This run uses the ASAP7 PDK with modified .lib files. The gates' delay, capacitance and power values were changed, so the results differ from those of the original ASAP7. The other PDK files (.lef, .gds, wire RC) are unchanged.

**src/rtl/adder_pkg.sv**
```systemverilog
// Shared definitions for the lab adder/subtractor blocks.
// State encoding and default operand width.
package adder_pkg;

  localparam int ADDER_WIDTH = 3;

  typedef enum logic [1:0] {
    ST_IDLE  = 2'd0,
    ST_SHIFT = 2'd1,
    ST_DONE  = 2'd2
  } state_t;

endpackage

```
**src/rtl/serial_subtractor_if.sv**
```systemverilog
// Operand/result handshake bundle for the serial subtractor.
// master = operand source and result consumer, slave = subtractor.
interface serial_subtractor_if
  import adder_pkg::*;
#(
  parameter int WIDTH = ADDER_WIDTH
);

  logic             in_valid;
  logic             in_ready;
  logic [WIDTH-1:0] a;
  logic [WIDTH-1:0] b;
  logic             out_valid;
  logic             out_ready;
  logic [WIDTH-1:0] diff;
  logic             borrow;
  logic             overflow;

  modport master (
    output in_valid, a, b, out_ready,
    input  in_ready, out_valid, diff, borrow, overflow
  );

  modport slave (
    input  in_valid, a, b, out_ready,
    output in_ready, out_valid, diff, borrow, overflow
  );

endinterface

```
**src/rtl/full_adder.sv**
```systemverilog
// One-bit full adder shared by the ripple and serial arithmetic blocks.
module full_adder (
  input  logic a,
  input  logic b,
  input  logic cin,
  output logic sum,
  output logic cout
);

  assign sum  = a ^ b ^ cin;
  assign cout = (a & b) | (a & cin) | (b & cin);

endmodule

```
**src/rtl/serial_subtractor.sv**
```systemverilog
// Bit-serial a - b: one full_adder evaluates a + ~b + 1 LSB first, one bit per cycle.
// Result, borrow and signed overflow are held in DONE until the consumer takes them.
//
// state    | meaning
// ---------+-------------------------------------------------------------
// ST_IDLE  | in_ready high, waiting for in_valid
// ST_SHIFT | one operand bit per cycle through the full adder
// ST_DONE  | out_valid high, result held until out_ready
module serial_subtractor
  import adder_pkg::*;
#(
  parameter int WIDTH = ADDER_WIDTH
) (
  input logic                clk,
  input logic                rst,
  serial_subtractor_if.slave bus
);

  localparam int              CNT_W    = $clog2(WIDTH);
  localparam logic [CNT_W-1:0] LAST_BIT = CNT_W'(WIDTH - 1);

  state_t             state_q;
  state_t             state_d;
  logic [WIDTH-1:0]   sh_a;
  logic [WIDTH-1:0]   sh_b;
  logic [WIDTH-2:0]   res_q;
  logic [WIDTH-1:0]   res_next;
  logic [WIDTH-1:0]   diff_q;
  logic [CNT_W-1:0]   cnt_q;
  logic               carry_q;
  logic               borrow_q;
  logic               overflow_q;
  logic               fa_sum;
  logic               fa_cout;
  logic               accept;
  logic               shift_en;
  logic               last_bit;

  full_adder u_fa (
    .a    (sh_a[0]),
    .b    (sh_b[0]),
    .cin  (carry_q),
    .sum  (fa_sum),
    .cout (fa_cout)
  );

  assign last_bit = (cnt_q == LAST_BIT);
  // Earlier sum bits sit below the newest one; on the last bit this is the full difference.
  assign res_next = {fa_sum, res_q};

  always_ff @(posedge clk) begin
    if (rst) begin
      state_q <= ST_IDLE;
    end else begin
      state_q <= state_d;
    end
  end

  always_comb begin
    state_d  = state_q;
    accept   = 1'b0;
    shift_en = 1'b0;
    unique case (state_q)
      ST_IDLE: begin
        if (bus.in_valid) begin
          accept  = 1'b1;
          state_d = ST_SHIFT;
        end
      end
      ST_SHIFT: begin
        shift_en = 1'b1;
        if (last_bit) begin
          state_d = ST_DONE;
        end
      end
      ST_DONE: begin
        if (bus.out_ready) begin
          state_d = ST_IDLE;
        end
      end
      default: state_d = ST_IDLE;
    endcase
  end

  always_ff @(posedge clk) begin
    if (rst) begin
      sh_a       <= '0;
      sh_b       <= '0;
      res_q      <= '0;
      diff_q     <= '0;
      cnt_q      <= '0;
      carry_q    <= 1'b0;
      borrow_q   <= 1'b0;
      overflow_q <= 1'b0;
    end else if (accept) begin
      sh_a    <= bus.a;
      sh_b    <= ~bus.b;
      res_q   <= '0;
      cnt_q   <= '0;
      carry_q <= 1'b1;
    end else if (shift_en) begin
      sh_a    <= sh_a >> 1;
      sh_b    <= sh_b >> 1;
      res_q   <= res_next[WIDTH-1:1];
      carry_q <= fa_cout;
      cnt_q   <= cnt_q + CNT_W'(1);
      if (last_bit) begin
        diff_q     <= res_next;
        borrow_q   <= ~fa_cout;
        overflow_q <= carry_q ^ fa_cout;
      end
    end
  end

  assign bus.in_ready  = (state_q == ST_IDLE);
  assign bus.out_valid = (state_q == ST_DONE);
  assign bus.diff      = diff_q;
  assign bus.borrow    = borrow_q;
  assign bus.overflow  = overflow_q;

endmodule

```
**src/flat_wrapper.sv**
```systemverilog
// flat-port wrapper written by rule: the top's interface ports become plain ports
module serial_subtractor_flat import adder_pkg::*;
#(
  parameter int WIDTH = ADDER_WIDTH
)
  (clk, rst, bus_in_valid, bus_a, bus_b, bus_out_ready, bus_in_ready, bus_out_valid, bus_diff, bus_borrow, bus_overflow);
  serial_subtractor_if #(.WIDTH(WIDTH)) bus_i ();
  input logic clk;
  input logic rst;
  input wire logic [$bits(bus_i.in_valid)-1:0] bus_in_valid;
  input wire logic [$bits(bus_i.a)-1:0] bus_a;
  input wire logic [$bits(bus_i.b)-1:0] bus_b;
  input wire logic [$bits(bus_i.out_ready)-1:0] bus_out_ready;
  output wire logic [$bits(bus_i.in_ready)-1:0] bus_in_ready;
  output wire logic [$bits(bus_i.out_valid)-1:0] bus_out_valid;
  output wire logic [$bits(bus_i.diff)-1:0] bus_diff;
  output wire logic [$bits(bus_i.borrow)-1:0] bus_borrow;
  output wire logic [$bits(bus_i.overflow)-1:0] bus_overflow;
  assign bus_i.in_valid = bus_in_valid;
  assign bus_i.a = bus_a;
  assign bus_i.b = bus_b;
  assign bus_i.out_ready = bus_out_ready;
  assign bus_in_ready = bus_i.in_ready;
  assign bus_out_valid = bus_i.out_valid;
  assign bus_diff = bus_i.diff;
  assign bus_borrow = bus_i.borrow;
  assign bus_overflow = bus_i.overflow;
  serial_subtractor #(.WIDTH(WIDTH)) u_core (.clk(clk), .rst(rst), .bus(bus_i));
endmodule
```
**config.mk**
```make
export PLATFORM = asap7
export DESIGN_NAME = serial_subtractor_flat
export DESIGN_NICKNAME = d
export VERILOG_FILES = /design/src/rtl/adder_pkg.sv /design/src/rtl/serial_subtractor_if.sv /design/src/rtl/full_adder.sv /design/src/rtl/serial_subtractor.sv /design/src/flat_wrapper.sv
export SDC_FILE = /design/constraint.sdc
export NUM_CORES = 1
export LEC_CHECK = 0
export BC_NLDM_LIB_FILES = /design/modified/asap7sc7p5t_AO_RVT_FF_nldm_211120.lib /design/modified/asap7sc7p5t_INVBUF_RVT_FF_nldm_220122.lib /design/modified/asap7sc7p5t_OA_RVT_FF_nldm_211120.lib /design/modified/asap7sc7p5t_SIMPLE_RVT_FF_nldm_211120.lib /design/modified/asap7sc7p5t_SEQ_RVT_FF_nldm_220123.lib
export BUFFER_PORTS_ARGS = -buffer_cell BUFx2_ASAP7_75t_R
export CAP_MARGIN = 20
export CORE_ASPECT_RATIO = 0.8
export CORE_MARGIN = 0.5
export CORE_UTILIZATION = 35
export CORNER = BC
export DETAILED_ROUTE_END_ITERATION = 10
export SKIP_LAST_GASP = 1
export SLEW_MARGIN = 5
export SYNTH_ARGS = -nofsm -noshare
export SYNTH_HDL_FRONTEND = slang
export SYNTH_HIERARCHICAL = 1
export SYNTH_MINIMUM_KEEP_SIZE = 0
export SYNTH_SLANG_ARGS = --single-unit
```
**constraint.sdc**
```tcl
# times in ps, capacitances in fF
create_clock -name clk -period 320 [get_ports clk]
set_input_delay 48 -clock clk [delete_from_list [all_inputs] [get_ports clk]]
set_output_delay 48 -clock clk [all_outputs]
set_load 2 [all_outputs]
```
**asap7_excerpts/config.mk**
```make
# Excerpt of asap7/config.mk
# The design's config.mk overrides what is set with ?=.
export DONT_USE_CELLS          = *x1p*_ASAP7* *xp*_ASAP7*
export DONT_USE_CELLS          += SDF* ICG*
export IO_PLACER_H             ?= M4
export IO_PLACER_V             ?= M5
export MIN_ROUTING_LAYER       ?= M2
export MIN_CLK_ROUTING_LAYER   ?= M4
export MAX_ROUTING_LAYER       ?= M7
```
**asap7_excerpts/tech.lef**
```lef
# Excerpt of asap7/lef/asap7_tech_1x_201209.lef
LAYER M1
  TYPE ROUTING ;
  DIRECTION VERTICAL ;
  PITCH 0.036 ;
  WIDTH 0.018 ;
END M1
LAYER M2
  TYPE ROUTING ;
  DIRECTION HORIZONTAL ;
  WIDTH 0.018 ;
  PITCH 0.045 0.036 ;
END M2
LAYER M3
  TYPE ROUTING ;
  DIRECTION VERTICAL ;
  PITCH 0.036 ;
  WIDTH 0.018 ;
END M3
LAYER M4
  TYPE ROUTING ;
  DIRECTION HORIZONTAL ;
  PITCH 0.048 ;
  WIDTH 0.024 ;
END M4
LAYER M5
  TYPE ROUTING ;
  DIRECTION VERTICAL ;
  PITCH 0.048 ;
  WIDTH 0.024 ;
END M5
LAYER M6
  TYPE ROUTING ;
  DIRECTION HORIZONTAL ;
  PITCH 0.064 ;
  WIDTH 0.032 ;
END M6
LAYER M7
  TYPE ROUTING ;
  DIRECTION VERTICAL ;
  PITCH 0.064 ;
  WIDTH 0.032 ;
  TYPE ROUTING ;
  DIRECTION VERTICAL ;
END M7
# Excerpt of asap7/lef/asap7sc7p5t_28_R_1x_220121a.lef
SITE asap7sc7p5t
  CLASS CORE ;
  SIZE 0.054 BY 0.270 ;
END asap7sc7p5t
```
**asap7_excerpts/setRC.tcl**
```tcl
# Excerpt of asap7/setRC.tcl
# kohm/um and fF/um, for estimates until the routed wires are extracted.
set_layer_rc -layer M2 -resistance 4.62311E-02 -capacitance 1.84542E-01
set_layer_rc -layer M3 -resistance 3.63251E-02 -capacitance 1.53955E-01
set_layer_rc -layer M4 -resistance 2.03083E-02 -capacitance 1.89434E-01
set_layer_rc -layer M5 -resistance 1.93005E-02 -capacitance 1.71593E-01
set_layer_rc -layer M6 -resistance 1.18619E-02 -capacitance 1.76146E-01
set_layer_rc -layer M7 -resistance 1.25311E-02 -capacitance 1.47030E-01
set_wire_rc -signal -resistance 3.23151E-02 -capacitance 1.73323E-01
set_wire_rc -clock -resistance 5.13971E-02 -capacitance 1.44549E-01
```
**asap7_excerpts/modified/cells.lib**
```liberty
/* modified .lib: these are not the original PDK's values */
/* An excerpt, not the whole library; the values are the modified ones that the flow read. It holds,
   for a selection of cell families, the type with the most instances after synthesis of the first
   run. Some cells of the worst setup path after layout of the first run are included. Some of that
   path's arcs have their delay table, with only the index points near the path's slews and loads.
   The other tables are samples, cut to their first index points. Units and nominal conditions, the
   same in each file, are given once. Other cells, attributes and tables are omitted. */
/* /design/modified/asap7sc7p5t_AO_RVT_FF_nldm_211120.lib (modified) */
library (asap7sc7p5t_AO_RVT_FF_nldm_211120) {
  delay_model : table_lookup;
  capacitive_load_unit (1,ff);
  leakage_power_unit : "1pW";
  time_unit : "1ps";
  voltage_unit : "1V";
  nom_voltage : 0.77;
  lu_table_template (delay_template_7x7_x1) {
    variable_1 : input_net_transition;
    variable_2 : total_output_net_capacitance;
  }
  cell (AOI21x1_ASAP7_75t_R) {
    area : 0.11664;
    leakage_power () {
      value : 46.8597;
    }
    pin (Y) {
      direction : output;
      function : "(!A1 * !B) + (!A2 * !B)";
      timing () {
        related_pin : "A1";
        timing_sense : negative_unate;
        timing_type : combinational;
        cell_rise (delay_template_7x7_x1) {
          index_1 ("5, 10");
          index_2 ("0.36, 0.72, 1.44");
          values ( \
            "4.1777, 4.90306, 6.28512", \
            "4.83584, 5.64222, 7.04823" \
          );
        }
      }
    }
    pin (A1) {
      direction : input;
      capacitance : 1.72331;
      rise_capacitance : 1.70036;
      fall_capacitance : 1.72331;
    }
    pin (A2) {
      direction : input;
      capacitance : 1.51478;
      rise_capacitance : 1.51349;
      fall_capacitance : 1.51478;
    }
    pin (B) {
      direction : input;
      capacitance : 1.72585;
      rise_capacitance : 1.72585;
      fall_capacitance : 1.72239;
    }
  }
}
/* /design/modified/asap7sc7p5t_INVBUF_RVT_FF_nldm_220122.lib (modified) */
library (asap7sc7p5t_INVBUF_RVT_FF_nldm_211120) {
  lu_table_template (delay_template_7x7_x1) {
    variable_1 : input_net_transition;
    variable_2 : total_output_net_capacitance;
  }
  cell (BUFx6f_ASAP7_75t_R) {
    area : 0.1458;
    leakage_power () {
      value : 253.102;
    }
    pin (Y) {
      direction : output;
      function : "A";
      timing () {
        related_pin : "A";
        timing_sense : positive_unate;
        timing_type : combinational;
        cell_rise (delay_template_7x7_x1) {
          index_1 ("5, 10, 20");
          index_2 ("2.88, 5.76");
          values ( \
            "10.956, 12.6207", \
            "12.5001, 14.1564", \
            "14.9846, 16.6601" \
          );
        }
      }
    }
    pin (A) {
      direction : input;
      capacitance : 1.43981;
      rise_capacitance : 1.43981;
      fall_capacitance : 1.43599;
    }
  }
  cell (INVx1_ASAP7_75t_R) {
    area : 0.04374;
    leakage_power () {
      value : 38.8133;
    }
    pin (Y) {
      direction : output;
      function : "!A";
    }
    pin (A) {
      direction : input;
      capacitance : 0.799948;
      rise_capacitance : 0.799903;
      fall_capacitance : 0.799948;
    }
  }
  cell (INVx4_ASAP7_75t_R) {
    area : 0.08748;
    pin (Y) {
      direction : output;
      function : "!A";
      timing () {
        related_pin : "A";
        timing_sense : negative_unate;
        timing_type : combinational;
        cell_fall (delay_template_7x7_x1) {
          index_1 ("40, 80");
          index_2 ("2.88, 5.76");
          values ( \
            "10.3489, 14.759", \
            "12.8037, 18.6237" \
          );
        }
      }
    }
    pin (A) {
      direction : input;
      capacitance : 3.03416;
      rise_capacitance : 3.03416;
      fall_capacitance : 3.02984;
    }
  }
}
/* /design/modified/asap7sc7p5t_OA_RVT_FF_nldm_211120.lib (modified) */
library (asap7sc7p5t_OA_RVT_FF_nldm_211120) {
  lu_table_template (delay_template_7x7_x1) {
    variable_1 : input_net_transition;
    variable_2 : total_output_net_capacitance;
  }
  power_lut_template (power_template_7x7_x1) {
    variable_1 : input_transition_time;
    variable_2 : total_output_net_capacitance;
  }
  cell (OA211x2_ASAP7_75t_R) {
    area : 0.11664;
    leakage_power () {
      value : 79.1064;
    }
    pin (Y) {
      direction : output;
      function : "(A1 * B * C) + (A2 * B * C)";
      timing () {
        related_pin : "A2";
        timing_sense : positive_unate;
        timing_type : combinational;
        cell_fall (delay_template_7x7_x1) {
          index_1 ("80, 160");
          index_2 ("1.44, 2.88");
          values ( \
            "49.2126, 52.7616", \
            "63.9415, 67.8182" \
          );
        }
      }
      internal_power () {
        related_pin : "C";
        when : "(!A1 * A2 * B)";
        rise_power (power_template_7x7_x1) {
          index_1 ("5, 10, 20");
          index_2 ("1.44, 2.88");
          values ( \
            "0.28057, 0.287905", \
            "0.277968, 0.285055", \
            "0.274739, 0.280726" \
          );
        }
      }
    }
    pin (A1) {
      direction : input;
      capacitance : 0.568224;
      rise_capacitance : 0.563471;
      fall_capacitance : 0.568224;
    }
    pin (A2) {
      direction : input;
      capacitance : 0.59894;
      rise_capacitance : 0.59857;
      fall_capacitance : 0.59894;
    }
    pin (B) {
      direction : input;
      capacitance : 0.458868;
      rise_capacitance : 0.458868;
      fall_capacitance : 0.451806;
    }
    pin (C) {
      direction : input;
      capacitance : 0.469624;
      rise_capacitance : 0.469624;
      fall_capacitance : 0.461099;
    }
  }
}
/* /design/modified/asap7sc7p5t_SIMPLE_RVT_FF_nldm_211120.lib (modified) */
library (asap7sc7p5t_SIMPLE_RVT_FF_nldm_250407) {
  lu_table_template (delay_template_7x7) {
    variable_1 : input_net_transition;
    variable_2 : total_output_net_capacitance;
  }
  power_lut_template (power_template_7x7) {
    variable_1 : input_transition_time;
    variable_2 : total_output_net_capacitance;
  }
  cell (AND3x1_ASAP7_75t_R) {
    area : 0.08748;
    cell_leakage_power : 35.4653;
    leakage_power () {
      value : 35.4653;
    }
    pin (Y) {
      direction : output;
      function : "(A * B * C)";
      timing () {
        related_pin : "A";
        timing_sense : positive_unate;
        timing_type : combinational;
        cell_rise (delay_template_7x7) {
          index_1 ("5, 10, 20");
          index_2 ("0.72, 1.44, 2.88");
          values ( \
            "20.3637, 23.6733, 29.3247", \
            "21.9871, 25.2783, 30.9209", \
            "25.2052, 28.5137, 34.174" \
          );
        }
      }
    }
    pin (A) {
      direction : input;
      capacitance : 0.901584;
      rise_capacitance : 0.900342;
      fall_capacitance : 0.901584;
    }
    pin (B) {
      direction : input;
      capacitance : 0.845177;
      rise_capacitance : 0.845177;
      fall_capacitance : 0.829761;
    }
    pin (C) {
      direction : input;
      capacitance : 0.890675;
      rise_capacitance : 0.890675;
      fall_capacitance : 0.8742;
    }
  }
  cell (FAx1_ASAP7_75t_R) {
    area : 0.20412;
    cell_leakage_power : 165.79;
    leakage_power () {
      value : 165.79;
    }
    pin (CON) {
      direction : output;
      function : "(!A * !B) + (!A * !CI) + (!B * !CI)";
      timing () {
        related_pin : "A";
        timing_sense : negative_unate;
        timing_type : combinational;
        cell_rise (delay_template_7x7) {
          index_1 ("5, 10");
          index_2 ("0.72, 1.44, 2.88");
          values ( \
            "14.8889, 18.8956, 26.8209", \
            "16.3244, 20.3446, 28.2934" \
          );
        }
      }
    }
    pin (SN) {
      direction : output;
      function : "(A * B * !CI) + (A * !B * CI) + (!A * B * CI) + (!A * !B * !CI)";
    }
    pin (A) {
      direction : input;
      capacitance : 2.00241;
      rise_capacitance : 2.00241;
      fall_capacitance : 2.00057;
    }
    pin (B) {
      direction : input;
      capacitance : 2.19714;
      rise_capacitance : 2.19394;
      fall_capacitance : 2.19714;
    }
    pin (CI) {
      direction : input;
      capacitance : 1.61826;
      rise_capacitance : 1.61606;
      fall_capacitance : 1.61826;
    }
  }
  cell (NAND2x1_ASAP7_75t_R) {
    area : 0.08748;
    cell_leakage_power : 45.2741;
    leakage_power () {
      value : 45.2741;
    }
    pin (Y) {
      direction : output;
      function : "(!A) + (!B)";
      timing () {
        related_pin : "A";
        timing_sense : negative_unate;
        timing_type : combinational;
        cell_rise (delay_template_7x7) {
          index_1 ("5, 10");
          index_2 ("0.72, 1.44");
          values ( \
            "5.9713, 7.51304", \
            "7.23336, 8.78431" \
          );
        }
      }
      internal_power () {
        related_pin : "B";
        rise_power (power_template_7x7) {
          index_1 ("5, 10, 20");
          index_2 ("0.72, 1.44, 2.88");
          values ( \
            "0.344459, 0.376605, 0.406018", \
            "0.314167, 0.342057, 0.374497", \
            "0.303458, 0.320143, 0.342527" \
          );
        }
      }
    }
    pin (A) {
      direction : input;
      capacitance : 1.38109;
      rise_capacitance : 1.38109;
      fall_capacitance : 1.338;
    }
    pin (B) {
      direction : input;
      capacitance : 1.3831;
      rise_capacitance : 1.38104;
      fall_capacitance : 1.3831;
    }
  }
  cell (NOR2x1_ASAP7_75t_R) {
    area : 0.08748;
    cell_leakage_power : 50.9189;
    leakage_power () {
      value : 50.9189;
    }
    pin (Y) {
      direction : output;
      function : "(!A * !B)";
      timing () {
        related_pin : "A";
        timing_sense : negative_unate;
        timing_type : combinational;
        cell_rise (delay_template_7x7) {
          index_1 ("5, 10, 20");
          index_2 ("0.72, 1.44");
          values ( \
            "5.28561, 6.75721", \
            "6.23502, 7.75359", \
            "7.45817, 9.26872" \
          );
        }
      }
    }
    pin (A) {
      direction : input;
      capacitance : 1.12212;
      rise_capacitance : 1.08433;
      fall_capacitance : 1.12212;
    }
    pin (B) {
      direction : input;
      capacitance : 1.13732;
      rise_capacitance : 1.13732;
      fall_capacitance : 1.1353;
    }
  }
  cell (OR3x1_ASAP7_75t_R) {
    area : 0.08748;
    cell_leakage_power : 53.877;
    leakage_power () {
      value : 53.877;
    }
    pin (Y) {
      direction : output;
      function : "(A) + (B) + (C)";
    }
    pin (A) {
      direction : input;
      capacitance : 0.777897;
      rise_capacitance : 0.777897;
      fall_capacitance : 0.776436;
    }
    pin (B) {
      direction : input;
      capacitance : 0.729693;
      rise_capacitance : 0.715737;
      fall_capacitance : 0.729693;
    }
    pin (C) {
      direction : input;
      capacitance : 0.769059;
      rise_capacitance : 0.753464;
      fall_capacitance : 0.769059;
    }
  }
  cell (OR4x1_ASAP7_75t_R) {
    area : 0.10206;
    pin (Y) {
      direction : output;
      function : "(A) + (B) + (C) + (D)";
      timing () {
        related_pin : "D";
        timing_sense : positive_unate;
        timing_type : combinational;
        cell_fall (delay_template_7x7) {
          index_1 ("10, 20");
          index_2 ("11.52, 23.04");
          values ( \
            "67.0682, 99.3871", \
            "68.8866, 101.22" \
          );
        }
      }
    }
    pin (A) {
      direction : input;
      capacitance : 0.781747;
      rise_capacitance : 0.781747;
      fall_capacitance : 0.779902;
    }
    pin (B) {
      direction : input;
      capacitance : 0.730238;
      rise_capacitance : 0.716551;
      fall_capacitance : 0.730238;
    }
    pin (C) {
      direction : input;
      capacitance : 0.728677;
      rise_capacitance : 0.713603;
      fall_capacitance : 0.728677;
    }
    pin (D) {
      direction : input;
      capacitance : 0.750227;
      rise_capacitance : 0.733837;
      fall_capacitance : 0.750227;
    }
  }
  cell (XNOR2x2_ASAP7_75t_R) {
    area : 0.16038;
    cell_leakage_power : 112.686;
    leakage_power () {
      value : 112.686;
    }
    pin (Y) {
      direction : output;
      function : "(A * B) + (!A * !B)";
      timing () {
        related_pin : "A";
        timing_sense : non_unate;
        timing_type : combinational;
        cell_rise (delay_template_7x7) {
          index_1 ("5, 10, 20");
          index_2 ("1.44, 2.88, 5.76");
          values ( \
            "21.9794, 24.3829, 28.6979", \
            "23.2041, 25.6133, 29.924", \
            "25.3477, 27.7538, 32.0756" \
          );
        }
      }
    }
    pin (A) {
      direction : input;
      capacitance : 1.2554;
      rise_capacitance : 1.24796;
      fall_capacitance : 1.2554;
    }
    pin (B) {
      direction : input;
      capacitance : 1.17663;
      rise_capacitance : 1.17663;
      fall_capacitance : 1.06513;
    }
  }
}
/* /design/modified/asap7sc7p5t_SEQ_RVT_FF_nldm_220123.lib (modified) */
library (asap7sc7p5t_SEQ_RVT_FF_nldm_220123) {
  lu_table_template (delay_template_7x7) {
    variable_1 : input_net_transition;
    variable_2 : total_output_net_capacitance;
  }
  power_lut_template (passive_power_template_7x1) {
    variable_1 : input_transition_time;
  }
  cell (DFFHQNx1_ASAP7_75t_R) {
    area : 0.2916;
    leakage_power () {
      value : 171.796;
    }
    pin (QN) {
      direction : output;
      function : "IQN";
      timing () {
        related_pin : "CLK";
        timing_sense : non_unate;
        timing_type : rising_edge;
        cell_rise (delay_template_7x7) {
          index_1 ("10, 20, 40");
          index_2 ("11.52, 23.04");
          values ( \
            "55.3446, 79.6604", \
            "57.3966, 81.72", \
            "60.3636, 84.6904" \
          );
        }
      }
    }
    pin (CLK) {
      direction : input;
      capacitance : 0.589871;
      rise_capacitance : 0.584717;
      fall_capacitance : 0.589871;
      internal_power () {
        when : "(!D * !QN)";
        fall_power (passive_power_template_7x1) {
          index_1 ("5, 10");
          values ( \
            "0.613148, 0.608199" \
          );
        }
      }
    }
    pin (D) {
      direction : input;
      capacitance : 0.702125;
      rise_capacitance : 0.702125;
      fall_capacitance : 0.699759;
    }
    ff (IQN,IQNN) {
      clocked_on : "CLK";
      next_state : "!D";
    }
  }
}
```
(results with the modified .lib)
# Word level (Yosys, flattened, before mapping)
# Index checks and enable logic that the tools add are counted.
# word_totals
wordCells	45
output_inout_bits	7
inputBits	10
regBits	18
# op_classes
reduce_logical	5
n_addsub	1
bitwise_logic	11
n_mux	13
n_eq_ne	6
# op_table
operator	count
$mux 3	4
$mux 2	3
$pmux 2 s3	1
$reduce_and 3->1	2
$mux 1	5
$eq 2x2->1 const B	2
$ne 2x2->1 const B	2
$and 1x1->1	3
$not 3->3	1
$xor 1x1->1	3
$add 2x1->2 const B	1
$eq 2x1->1 const B	1
$logic_not 2->1	1
$ne 2x1->1 const B	1
$not 1->1	2
$or 1x1->1	2
$reduce_bool 2->1	1
$reduce_or 2->1	1

# Depth between registers and ports, before layout
# Gate-level depths: netlist of the first run.
# logic_depth
depth_word	5
depth_mapped	6
ltp_nobuf	5

# Cells and area by module
# Netlist of the first run, hierarchy kept.
# modules_own_cells
mod	cells_per_inst	instances	area_per_inst_um2	seq_area_each_um2
serial_subtractor	95	1	12.043	5.249
full_adder	3	1	0.350	0.000

# Worst setup path after synthesis of the first run
# OpenSTA, ideal clock, no wires.
# synth_timing
kind	flip-flop to flip-flop
startpoint	reg u_core.state_q[1]
endpoint	reg u_core.borrow_q (netlist: u_core/bus.borrow)
path_buffers	2
arrival_time_ps	142.9
period_less_slack_ps	155.2
t_required_ps	307.7
setup_time_ps	12.3
slack_ps	164.8
stages_incl_launch_ff	7
cell_sequence	DFFHQNx1 BUFx6f INVx4 OR4x1 BUFx6f NAND2x1 OA211x2
# synth_between
elab_chain_len	4
word_cells_on_any_way	6
classes_between	1 x eq/ne; 2 x mux; 1 x bitwise; 2 x reduce/logical
# synth_rtl
element	line_no	rtl
start: declaration	serial_subtractor.sv:22	state_t state_q;
start signal: assignment	serial_subtractor.sv:55	state_q <= state_d;
$logic_not 2->1	serial_subtractor.sv:63	unique case (state_q)
$mux 1	serial_subtractor.sv:63	
$not 1->1 (no source line)	-	
$reduce_and 3->1 (no source line) *	-	
end signal: assignment	serial_subtractor.sv:109	borrow_q <= ~fa_cout;
end: declaration	serial_subtractor.sv:31	logic borrow_q;
# Mark *: on every way between the ends. The rest lies on a longest branch, timed or not.
# A chain may end at the register's enable or synchronous reset.

# Worst setup path after layout of the first run
# layout_timing
startpoint	reg u_core.state_q[1]
endpoint	reg u_core.diff_q[2] (netlist: u_core/bus.diff[2])
# layout_between
elab_chain_len	4
word_cells_on_any_way	6
classes_between	1 x eq/ne; 2 x mux; 1 x bitwise; 2 x reduce/logical
# layout_rtl
element	line_no	rtl
$logic_not 2->1	serial_subtractor.sv:63	
$mux 1	serial_subtractor.sv:63	
$not 1->1 (no source line)	-	
$reduce_and 3->1 (no source line) *	-	
end signal: assignment	serial_subtractor.sv:108	diff_q <= res_next;
end: declaration	serial_subtractor.sv:28	logic [WIDTH-1:0] diff_q;
# Marked as above.

# Cells and area after synthesis of the first run, for the excerpt's cell types
# synth_cell_usage
cell	count	total_area_um2
DFFHQNx1	18	5.249
INVx1	17	0.744
NAND2x1	9	0.787
OA211x2	8	0.933
OR3x1	8	0.700
AOI21x1	4	0.467
AND3x1	4	0.350
NOR2x1	4	0.350
XNOR2x2	2	0.321
BUFx6f	2	0.292
FAx1	1	0.204
OR4x1	1	0.102
INVx4	1	0.087
types not in the excerpt (11)	19	1.808
total	98	12.393

# Worst setup path after layout of the first run, arc by arc
# Extracted parasitics: loads include the wires, and delays are computed at the effective capacitance, not at the whole load.
# layout_path_start
kind	flip-flop to flip-flop
launch_clk_at_ps	33.1
# layout_arcs
cell	pins	edges	input_wire_delay_ps	input_slew_ps	fanout	load_cap_fF	cell_delay_ps
DFFHQNx1	CLK to QN	rise to rise	0.0	24.6	10	12.30	59.5
INVx4	A to Y	rise to fall	0.5	65.4	3	2.56	11.3
OR4x1	D to Y	fall to fall	0.2	16.1	11	12.77	70.4
OA211x2	A2 to Y	fall to fall	2.7	87.2	1	0.85	49.1
# layout_capture
arrival_time_ps	226.7
t_required_ps	352.6
slack_ps	125.9

(results with the modified .lib)
==> results of run 1 <==
-- cell type report --
| type | count | area, um2 |
|---|---|---|
| timing repair buffer | 16 | 1.17 |
| fill | 184 | 19.2 |
| sequential | 18 | 5.25 |
| tap | 38 | 1.11 |
| inverter | 21 | 1.04 |
| multi-input combinational | 55 | 5.66 |
| clock buffer | 4 | 0.335 |
-- worst min path at each step --
stage	start	to	cells after the start
finish	bus_a[2]	u_core/sh_a[2]$_SDFFE_PP0P_	3
global route	bus_a[2]	u_core/sh_a[2]$_SDFFE_PP0P_	3
CTS	bus_a[2]	u_core/sh_a[2]$_SDFFE_PP0P_	3
detailed placement	u_core/sh_a[1]$_SDFFE_PP0P_	u_core/sh_a[1]$_SDFFE_PP0P_	2
global placement	u_core/sh_a[1]$_SDFFE_PP0P_	u_core/sh_a[1]$_SDFFE_PP0P_	2
floorplan	u_core/sh_a[1]$_SDFFE_PP0P_	u_core/sh_a[1]$_SDFFE_PP0P_	2
-- worst max-delay path, stage by stage (launching register included) --
cell and delay (ps):
DFFHQNx1 59, INVx4 11, OR4x1 70, OA211x2 49
-- cells in the final DEF (no fill, tap or decap), types with 2 or more instances in the layout --
cell type	instances
DFFHQNx1	18
NAND2x1	9
AOI21x1	4
AO21x1	3
AND3x1	4
OA211x2	8
XNOR2x2	2
AND2x2	3
OR3x1	8
BUFx2	19
NOR2x1	4
OA21x2	4
INVx1	17
INVx3	2
-- per-stage QoR --
stage	instance area [um2]	power [W]	cells	hold slack, ps
2_1_floorplan	12.4	0.000108	98	36.8
3_3_place_gp	14.2	0.000113	148	37.8
3_5_place_dp	14.2	0.000113	148	38.2
4_1_cts	14.6	0.000159	152	27.0
5_1_grt	14.6	0.000163	152	26.7
6_report	14.6	0.000158	152	27.2
-- cells by family (layout without fill, tap and decap cells) --
| group | after synthesis | count (layout) | synth area share |
|---|---|---|---|
| adder cells (fa/ha/maj) | 1 | 1 | 0.0165 |
| AND/OR/NAND/NOR | 30 | 30 | 0.214 |
| XOR/XNOR | 2 | 2 | 0.0259 |
| AO/OA/AOI/OAI | 22 | 22 | 0.200 |
| buffers and inverters | 25 | 41 | 0.120 |
| flip-flops | 18 | 18 | 0.424 |
-- power groups by stage --
stage | sequential, W | combinational, W | clock, W
2_1_floorplan | 0.0000806 | 0.0000275 | 0
3_5_place_dp | 0.0000819 | 0.0000312 | 0
3_3_place_gp | 0.0000819 | 0.0000311 | 0
4_1_cts | 0.0000791 | 0.0000313 | 0.0000485
6_report | 0.0000791 | 0.0000311 | 0.0000477
5_1_grt | 0.0000795 | 0.0000326 | 0.0000506
-- routing by layer --
metal / GRT usage / share of wire / vias up
M4: 0.0166 / 0.082 / 10
M2: 0.140 / 0.47 / 415
M7: 0 / 0 / -
M1: - / - / 348
M5: 0.0218 / 0.031 / 0
M3: 0.0925 / 0.41 / 46
M6: 0 / 0 / 0
-- registers in the layout, indices dropped and copies added (netlist names) --
register / cells
u_core/sh_b: 3
u_core/state_q: 2
u_core/cnt_q: 2
u_core/res_q: 2
u_core/bus.diff: 3
u_core/carry_q: 1
u_core/bus.borrow: 1
u_core/bus.overflow: 1
u_core/sh_a: 3
==> impl_metrics.toml, run 1 <==
[worst_setup_path]
timing.rr.end = "u_core/bus.diff[2]$_SDFFE_PP0P_"
critical_path_class = "reg -> reg"
r2r_slack_ps = 126
r2r_cells = 3
cp-end-kind = "register"
cp_data_arrival_time_ps = 227
critical_path_required_ps = 353
crit_start = "u_core/state_q[1]$_SDFFE_PP0P_"
r2r-start = "u_core/state_q[1]$_SDFFE_PP0P_"
startpoint_type = "register"
crit_end = "u_core/bus.diff[2]$_SDFFE_PP0P_"
crit_fanout = 11

[pwr]
internal_power_w = 0.000108
p_switching_w = 0.0000503
powerDensity_mw_per_mm2 = 10900
irDropWorstVdd_v = 0.00216
comb_power_share = 0.197
p_sw_frac = 0.319
power_leakage_nw = 7.82
seq_power_share = 0.501
power_frac_clock = 0.302

[job]
drv_cap = 0

[sta]
tns_ps = 0
max_freq_mhz = 5150
timing.final.ws_setup_ps = 126
min_period_over_period = 0.607
rsz0062_at_grt = "false"
slew_headroom = 0.692
finalCriticalPeriod_ps = 194
final_hold_viol_count = 0
drv_slew = 0
clock_skew_ps = 2.06
setup_viol = 0
tightest_slew_ps = 98.7

[finish]
fin_util = 0.431
syn2layout_area_growth_pct = 17.4
n_antenna_cell = 0
drive_gt1_frac = 0.377
finalNetCount = 126

[grt]
overflow = 0
grt_max_degree = 12
grt_pass1_vias = 793
track_usage = 0.0546
grt_pass1_wl_um = 332

[clock_tree]
cts_hold_buffers = 0
cts_sinks = 18
cts_root_buffer = "BUFx2"
clk_latency_ps = 33
cts_buffers = 3
cts_buffer_depth = 2
clkTransAtPathRegs_ps = 25
cts_htree_levels = 1
cts_tree = "done"
postCtsSetupBuffers = 0
cts_resized = 0

[route]
vias_per_cell = 5.39
wl_m2_um = 91
dr_wl_m4_um = 16
route.vias.total = 819
drt_iter0_drc = 20
wl_per_cell_um = 1.28
ant_nets = 0
route.detailed.drc = 0
dr_wl_m3_um = 80
drt_pass1_iterations = 2
routed_wl_um = 194

[yosys]
ys.warnings.count = 34
synth_cells = 98
synth_commonest_cells = "DFFHQNx1 (18), INVx1 (17), NAND2x1 (9)"
syn_nets = 109
yosysUniqueCellTypes = 24
async_flop_share = 0
yosys.area.top_type = "DFFHQNx1"
netlist_area_um2 = 12.4
synth.area.top_cells = "DFFHQNx1 (42%), OA211x2 (7.5%), NAND2x1 (6.4%)"
ys.flop_type = "DFFHQNx1"
yosysTopAreaCellShare = 0.424
ys_seq_area_frac = 0.424
synth_seq_cells = 18
synth_most_common_cell = "DFFHQNx1"
avgSynthCellArea_um2 = 0.126

[floorplan]
io_pins = 17
die_area_um2 = 48.4
die_w_um = 7.65
initial_core_util = 0.367
chipHeight_um = 6.32
core_um2 = 33.8
rows = 19

[placed_design]
globalplace.congestion = 0.476
io_buffers = 16
hpwl_um = 149
pre_cts_ws_ps = 124

[worst_hold_path]
hp-class = "in -> reg"

[status]
status = "completed"
No activity file was read; power rests on OpenSTA's default activity.
==> run 2, diff against run 1 <==
--- a/config.mk
+++ b/config.mk
@@ -5,6 +5,7 @@
 export SDC_FILE = /design/constraint.sdc
 export NUM_CORES = 1
 export LEC_CHECK = 0
+export ABC_AREA = 1
 export BC_NLDM_LIB_FILES = /design/modified/asap7sc7p5t_AO_RVT_FF_nldm_211120.lib /design/modified/asap7sc7p5t_INVBUF_RVT_FF_nldm_220122.lib /design/modified/asap7sc7p5t_OA_RVT_FF_nldm_211120.lib /design/modified/asap7sc7p5t_SIMPLE_RVT_FF_nldm_211120.lib /design/modified/asap7sc7p5t_SEQ_RVT_FF_nldm_220123.lib
 export BUFFER_PORTS_ARGS = -buffer_cell BUFx2_ASAP7_75t_R
 export CAP_MARGIN = 20
==> constraint.sdc (replaced) <==
# times in ps, capacitances in fF
create_clock -name clk -period 198 [get_ports clk]
set_input_delay 29.7 -clock clk [delete_from_list [all_inputs] [get_ports clk]]
set_output_delay 29.7 -clock clk [all_outputs]
set_load 2 [all_outputs]
(results with the modified .lib)
==> impl_metrics.toml, run 2 <==
[status]
status = "completed"

[sta]
drv_slew = 0
max_freq_mhz = 6240
finalCriticalPeriod_ps = 160
clock_skew_ps = 2.33
final_hold_viol_count = 0
tightest_slew_ps = 58.3
setup_viol = 0
slew_headroom = 0.818
rsz0062_at_grt = "false"
tns_ps = 0
min_period_over_period = 0.809

[placed_design]
globalplace.congestion = 0.474
hpwl_um = 158
io_buffers = 16

[floorplan]
die_w_um = 8.03
chipHeight_um = 6.62
rows = 20
core_um2 = 37.6
die_area_um2 = 53.1
initial_core_util = 0.367
io_pins = 17

[route]
drt_pass1_iterations = 2
vias_per_cell = 5.19
routed_wl_um = 202
dr_wl_m4_um = 9
ant_nets = 0
drt_iter0_drc = 5
route.detailed.drc = 0
dr_wl_m3_um = 89
wl_per_cell_um = 1.23
wl_m2_um = 99
route.vias.total = 851

[worst_hold_path]
worstHoldStart = "bus_a[2]"
hold_end = "u_core/sh_a[2]$_SDFFE_PP0P_"
min_path_cells = 3
hp-class = "in -> reg"

[yosys]
yosysUniqueCellTypes = 20
ys_seq_area_frac = 0.380
synth.area.top_cells = "DFFHQNx1 (38%), AOI21x1 (8.4%), NOR2x1 (8.2%)"
async_flop_share = 0
synth_seq_cells = 18
ys.warnings.count = 34
synth_most_common_cell = "INVx1"
syn_nets = 118
ys.flop_type = "DFFHQNx1"
netlist_area_um2 = 13.8
yosysTopAreaCellShare = 0.380
synth_commonest_cells = "INVx1 (19), DFFHQNx1 (18), NOR2x1 (13)"
avgSynthCellArea_um2 = 0.129
yosys.area.top_type = "DFFHQNx1"
synth_cells = 107

[grt]
track_usage = 0.0542
grt_pass1_wl_um = 357
grt_max_degree = 11
grt_pass1_vias = 864
overflow = 0

[finish]
n_antenna_cell = 0
syn2layout_area_growth_pct = 17.1
final_cell_mix = "BUFx2 (19), INVx1 (19), DFFHQNx1 (18)"
drive_gt1_frac = 0.258
finalNetCount = 136

[pwr]
seq_power_share = 0.471
irDropWorstVdd_v = 0.00499
power_w = 0.000269
p_switching_w = 0.000100
power_frac_clock = 0.292
p_sw_frac = 0.373
power_leakage_nw = 8.37
powerDensity_mw_per_mm2 = 16600
comb_power_share = 0.237
internal_power_w = 0.000169

[clock_tree]
clkTransAtPathRegs_ps = 25
cts_root_buffer = "BUFx2"
cts_sinks = 18
cts_hold_buffers = 0
postCtsSetupBuffers = 0
cts_buffer_depth = 2
cts_tree = "done"
clk_latency_ps = 34
cts_htree_levels = 1
cts_resized = 0
cts_buffers = 3

[worst_setup_path]
crit_fanout = 6
r2r_slack_ps = 51
cp-end-kind = "primary output"
crit_slowest_cell = "DFFHQNx1"
worstPathCellList = "INVx5 > NOR2x1 > BUFx2"
cp_data_arrival_time_ps = 131
startpoint_type = "register"
timing.rr.end = "u_core/bus.diff[2]$_SDFFE_PP0P_"
max_stage_delay_ps = 54
critical_path_required_ps = 168
r2r_cells = 5
critical_path_class = "reg -> out"
r2r-start = "u_core/carry_q$_SDFFE_PP0P_"

[job]
drv_cap = 0
-- run 2: cell count changes after synthesis, sizes merged, moves of 4 or more --
cell	before	now
NOR2	4	16
OA211	8	0
OR3	8	0
AOI21	4	10
AND3	5	0
AOI211	0	5
AOI22	0	5
AO21	3	7
NAND2	9	13
OA21	4	0
-- run 2: kinds of logic after synthesis --
group,count (synthesis),synth area share
adders and majority gates,1,0.0148
DFF,18,0.380
xor gates and xnor gates,1,0.0116
buffers and inverters,28,0.119
AOI/OAI and AO/OA,27,0.245
and+or+nand+nor,32,0.230
-- run 2: through the flow --
step                      area (um2)  cells  setup WS, ps  hold slack [ps]   util
after floorplan                 13.8    107          57.2             30.0      -
after global placement          15.8    160          52.8             32.8  0.421
after detailed placement        15.8    160          51.2             32.3  0.421
after CTS                       16.2    164          37.1             5.61  0.430
after global routing            16.2    164          32.5             5.53  0.430
final                           16.2    164          37.8             6.17  0.430
-- run 2: per-layer routing --
metal / vias up / part of all wire / track usage
M5: 0 / 0.015 / 0.0129
M7: - / 0 / 0
M6: 0 / 0 / 0
M1: 364 / - / -
M4: 10 / 0.045 / 0.0291
M2: 446 / 0.49 / 0.128
M3: 31 / 0.44 / 0.0960
-- run 2: how the worst max path moves through the flow --
| stage | startpoint | end | slack, ps | cells after the start |
|---|---|---|---|---|
| finish | u_core/state_q[1]$_SDFFE_PP0P_ | bus_in_ready | 38 | 3 |
| global route | u_core/state_q[0]$_SDFFE_PP0P_ | bus_out_valid | 32 | 3 |
| CTS | u_core/state_q[1]$_SDFFE_PP0P_ | bus_in_ready | 37 | 3 |
| detailed placement | u_core/carry_q$_SDFFE_PP0P_ | u_core/bus.diff[2]$_SDFFE_PP0P_ | 51 | 5 |
| global placement | u_core/carry_q$_SDFFE_PP0P_ | u_core/bus.diff[2]$_SDFFE_PP0P_ | 53 | 5 |
| floorplan | u_core/carry_q$_SDFFE_PP0P_ | u_core/bus.diff[2]$_SDFFE_PP0P_ | 57 | 5 |
-- run 2: critical path: cells and delay by family (launching register included) --
family                 cells  cell delay (ps)
buffers and inverters      2               32
flip-flops                 1               54
AND/OR/NAND/NOR            1                9
-- run 2: final cells by class --
class,instances,area [um2]
Inverter,24,1.25
Clock buffer,4,0.335
Timing Repair Buffer,17,1.25
Sequential cell,18,5.25
Multi-Input combinational cell,61,6.93
Fill cell,202,21.4
Tap cell,40,1.17
-- run 2: power by group through the flow --
stage                     Sequential (W)  Combinational [W]   Clock, W
after floorplan                 0.000131          0.0000562          0
after global placement          0.000131          0.0000636          0
after detailed placement        0.000131          0.0000639          0
after CTS                       0.000127          0.0000640  0.0000803
after global routing            0.000127          0.0000665  0.0000836
final                           0.000127          0.0000637  0.0000786
==> run 3, diff against run 2 <==
==> constraint.sdc (replaced) <==
# times in ps, capacitances in fF
create_clock -name clk -period 156 [get_ports clk]
set_input_delay 23.4 -clock clk [delete_from_list [all_inputs] [get_ports clk]]
set_output_delay 23.4 -clock clk [all_outputs]
set_load 2 [all_outputs]
(results with the modified .lib)
==> impl_metrics.toml, run 3 (synthesis results as in run 2) <==
[clock_tree]
clk_latency_ps = 34
cts_tree = "done"
postCtsSetupBuffers = 0
cts_buffer_depth = 2
cts_htree_levels = 1
clkTransAtPathRegs_ps = 25
cts_buffers = 3
cts_sinks = 18
cts_root_buffer = "BUFx2"

[worst_setup_path]
r2r_slack_ps = 8
startpoint_type = "register"
cp-end-kind = "primary output"
crit_end = "bus_out_valid"
crit_start = "u_core/state_q[0]$_SDFFE_PP0P_"
timing.rr.end = "u_core/bus.diff[2]$_SDFFE_PP0P_"
crit_slowest_cell = "DFFHQNx2"
cp_data_arrival_time_ps = 126
max_stage_delay_ps = 47
critical_path_class = "reg -> out"
crit_fanout = 5
critical_path_required_ps = 133
worstPathCellList = "INVx4 > NOR2x1 > BUFx2"
r2r-start = "u_core/carry_q$_SDFFE_PP0P_"
r2r_cells = 5

[route]
routed_wl_um = 199
route.detailed.drc = 0
route.vias.total = 851
drt_iter0_drc = 1
vias_per_cell = 5.13
wl_per_cell_um = 1.20
drt_pass1_iterations = 2
ant_nets = 0

[sta]
hold_ws_ps = 5.57
drv_slew = 0
tns_ps = 0
timing.final.ws_setup_ps = 7.06
slew_headroom = 0.820
rsz0062_at_grt = "false"
final_hold_viol_count = 0
tightest_slew_ps = 57.5
max_freq_mhz = 6710
setup_viol = 0
min_period_over_period = 0.955
finalCriticalPeriod_ps = 149
clock_skew_ps = 2.27

[grt]
grt_pass1_vias = 846
track_usage = 0.0540
grt_max_degree = 11
overflow = 0
grt_pass1_wl_um = 349

[pwr]
internal_power_w = 0.000215
irDropWorstVdd_v = 0.00446
power_leakage_nw = 8.56
power_frac_clock = 0.289
p_switching_w = 0.000127
seq_power_share = 0.472
power_w = 0.000342
p_sw_frac = 0.370
comb_power_share = 0.239
powerDensity_mw_per_mm2 = 20900

[finish]
final_cell_mix = "BUFx2 (21), INVx1 (19), DFFHQNx1 (16)"
drive_gt1_frac = 0.286
syn2layout_area_growth_pct = 18.4
final_common_cell = "BUFx2"
n_antenna_cell = 0
finalNetCount = 138
fillers = 210

[floorplan]
initial_core_util = 0.367
chipHeight_um = 6.62
die_area_um2 = 53.1
core_um2 = 37.6
rows = 20
die_w_um = 8.03
io_pins = 17

[placed_design]
io_buffers = 16
hpwl_um = 150
globalplace.congestion = 0.474
pre_cts_ws_ps = 9.80

[worst_hold_path]
worstHoldStart = "bus_b[2]"
hp-class = "in -> reg"

[status]
status = "completed"

[job]
drv_cap = 0
==> run 3: cell types whose count changed in the layout (fill, tap and decap cells not counted) <==
cell	previous run	this run
BUFx2	19	21
DFFHQNx1	18	16
DFFHQNx2	0	2
==> run 3: layer usage <==
metal,wire length [um],vias up,share of wire,global-route usage
M7,0,-,0,0
M6,0,0,0,0
M5,6,0,0.030,0.0267
M4,11,13,0.055,0.0276
M3,88,27,0.44,0.0935
M2,93,444,0.47,0.120
M1,-,367,-,-
==> run 3: how the worst min path moves through the flow <==
stage                     cells after the start                         endpoint  slack (ps)
after floorplan                               2      u_core/sh_a[2]$_SDFFE_PP0P_          24
after global placement                        1  u_core/bus.diff[0]$_SDFFE_PP0P_          33
after detailed placement                      1  u_core/bus.diff[2]$_SDFFE_PP0P_          32
after CTS                                     3      u_core/sh_a[0]$_SDFFE_PP0P_       0.002
after global routing                          2  u_core/bus.diff[1]$_SDFFE_PP0P_           4
final                                         4      u_core/sh_b[2]$_SDFFE_PP0P_           6
==> run 3: worst max-delay path, delay by kind of cell, from the launching register on <==
family	cells	cell delay (ps)
simple gates	1	10
flops	1	47
buf+inv	2	33
==> run 3: layout make-up <==
cell class / count / area [um2] / area share
sequential: 18 / 5.28 / 0.323
timing repair buffer: 19 / 1.40 / 0.0856
multi-input combinational: 61 / 6.93 / 0.423
tap: 40 / 1.17 / 0.0713
clock buffer: 4 / 0.335 / 0.0205
inverter: 24 / 1.25 / 0.0766
==> run 3: power by group through the flow <==
stage	registers, W	logic (W)	clock network, W
4_1_cts	0.000161	0.0000815	0.000102
2_1_floorplan	0.000166	0.0000713	0
6_report	0.000161	0.0000816	0.0000988
5_1_grt	0.000162	0.0000851	0.000106
3_5_place_dp	0.000167	0.0000807	0
3_3_place_gp	0.000167	0.0000808	0
==> run 3: per-stage QoR <==
step | cells | cell area [um2] | utilization
floorplan | 107 | 13.8 | -
global placement | 160 | 15.8 | 0.421
detailed placement | 160 | 15.8 | 0.421
CTS | 165 | 16.3 | 0.432
global route | 166 | 16.4 | 0.435
finish | 166 | 16.4 | 0.435
==> run 3: what timing repair did <==
action | CTS | global route
endpoints found under the hold margin | 1 | 1
resized for setup | 0 | 2
endpoints found under the setup margin | 0 | 2
hold buffers | 1 | 1
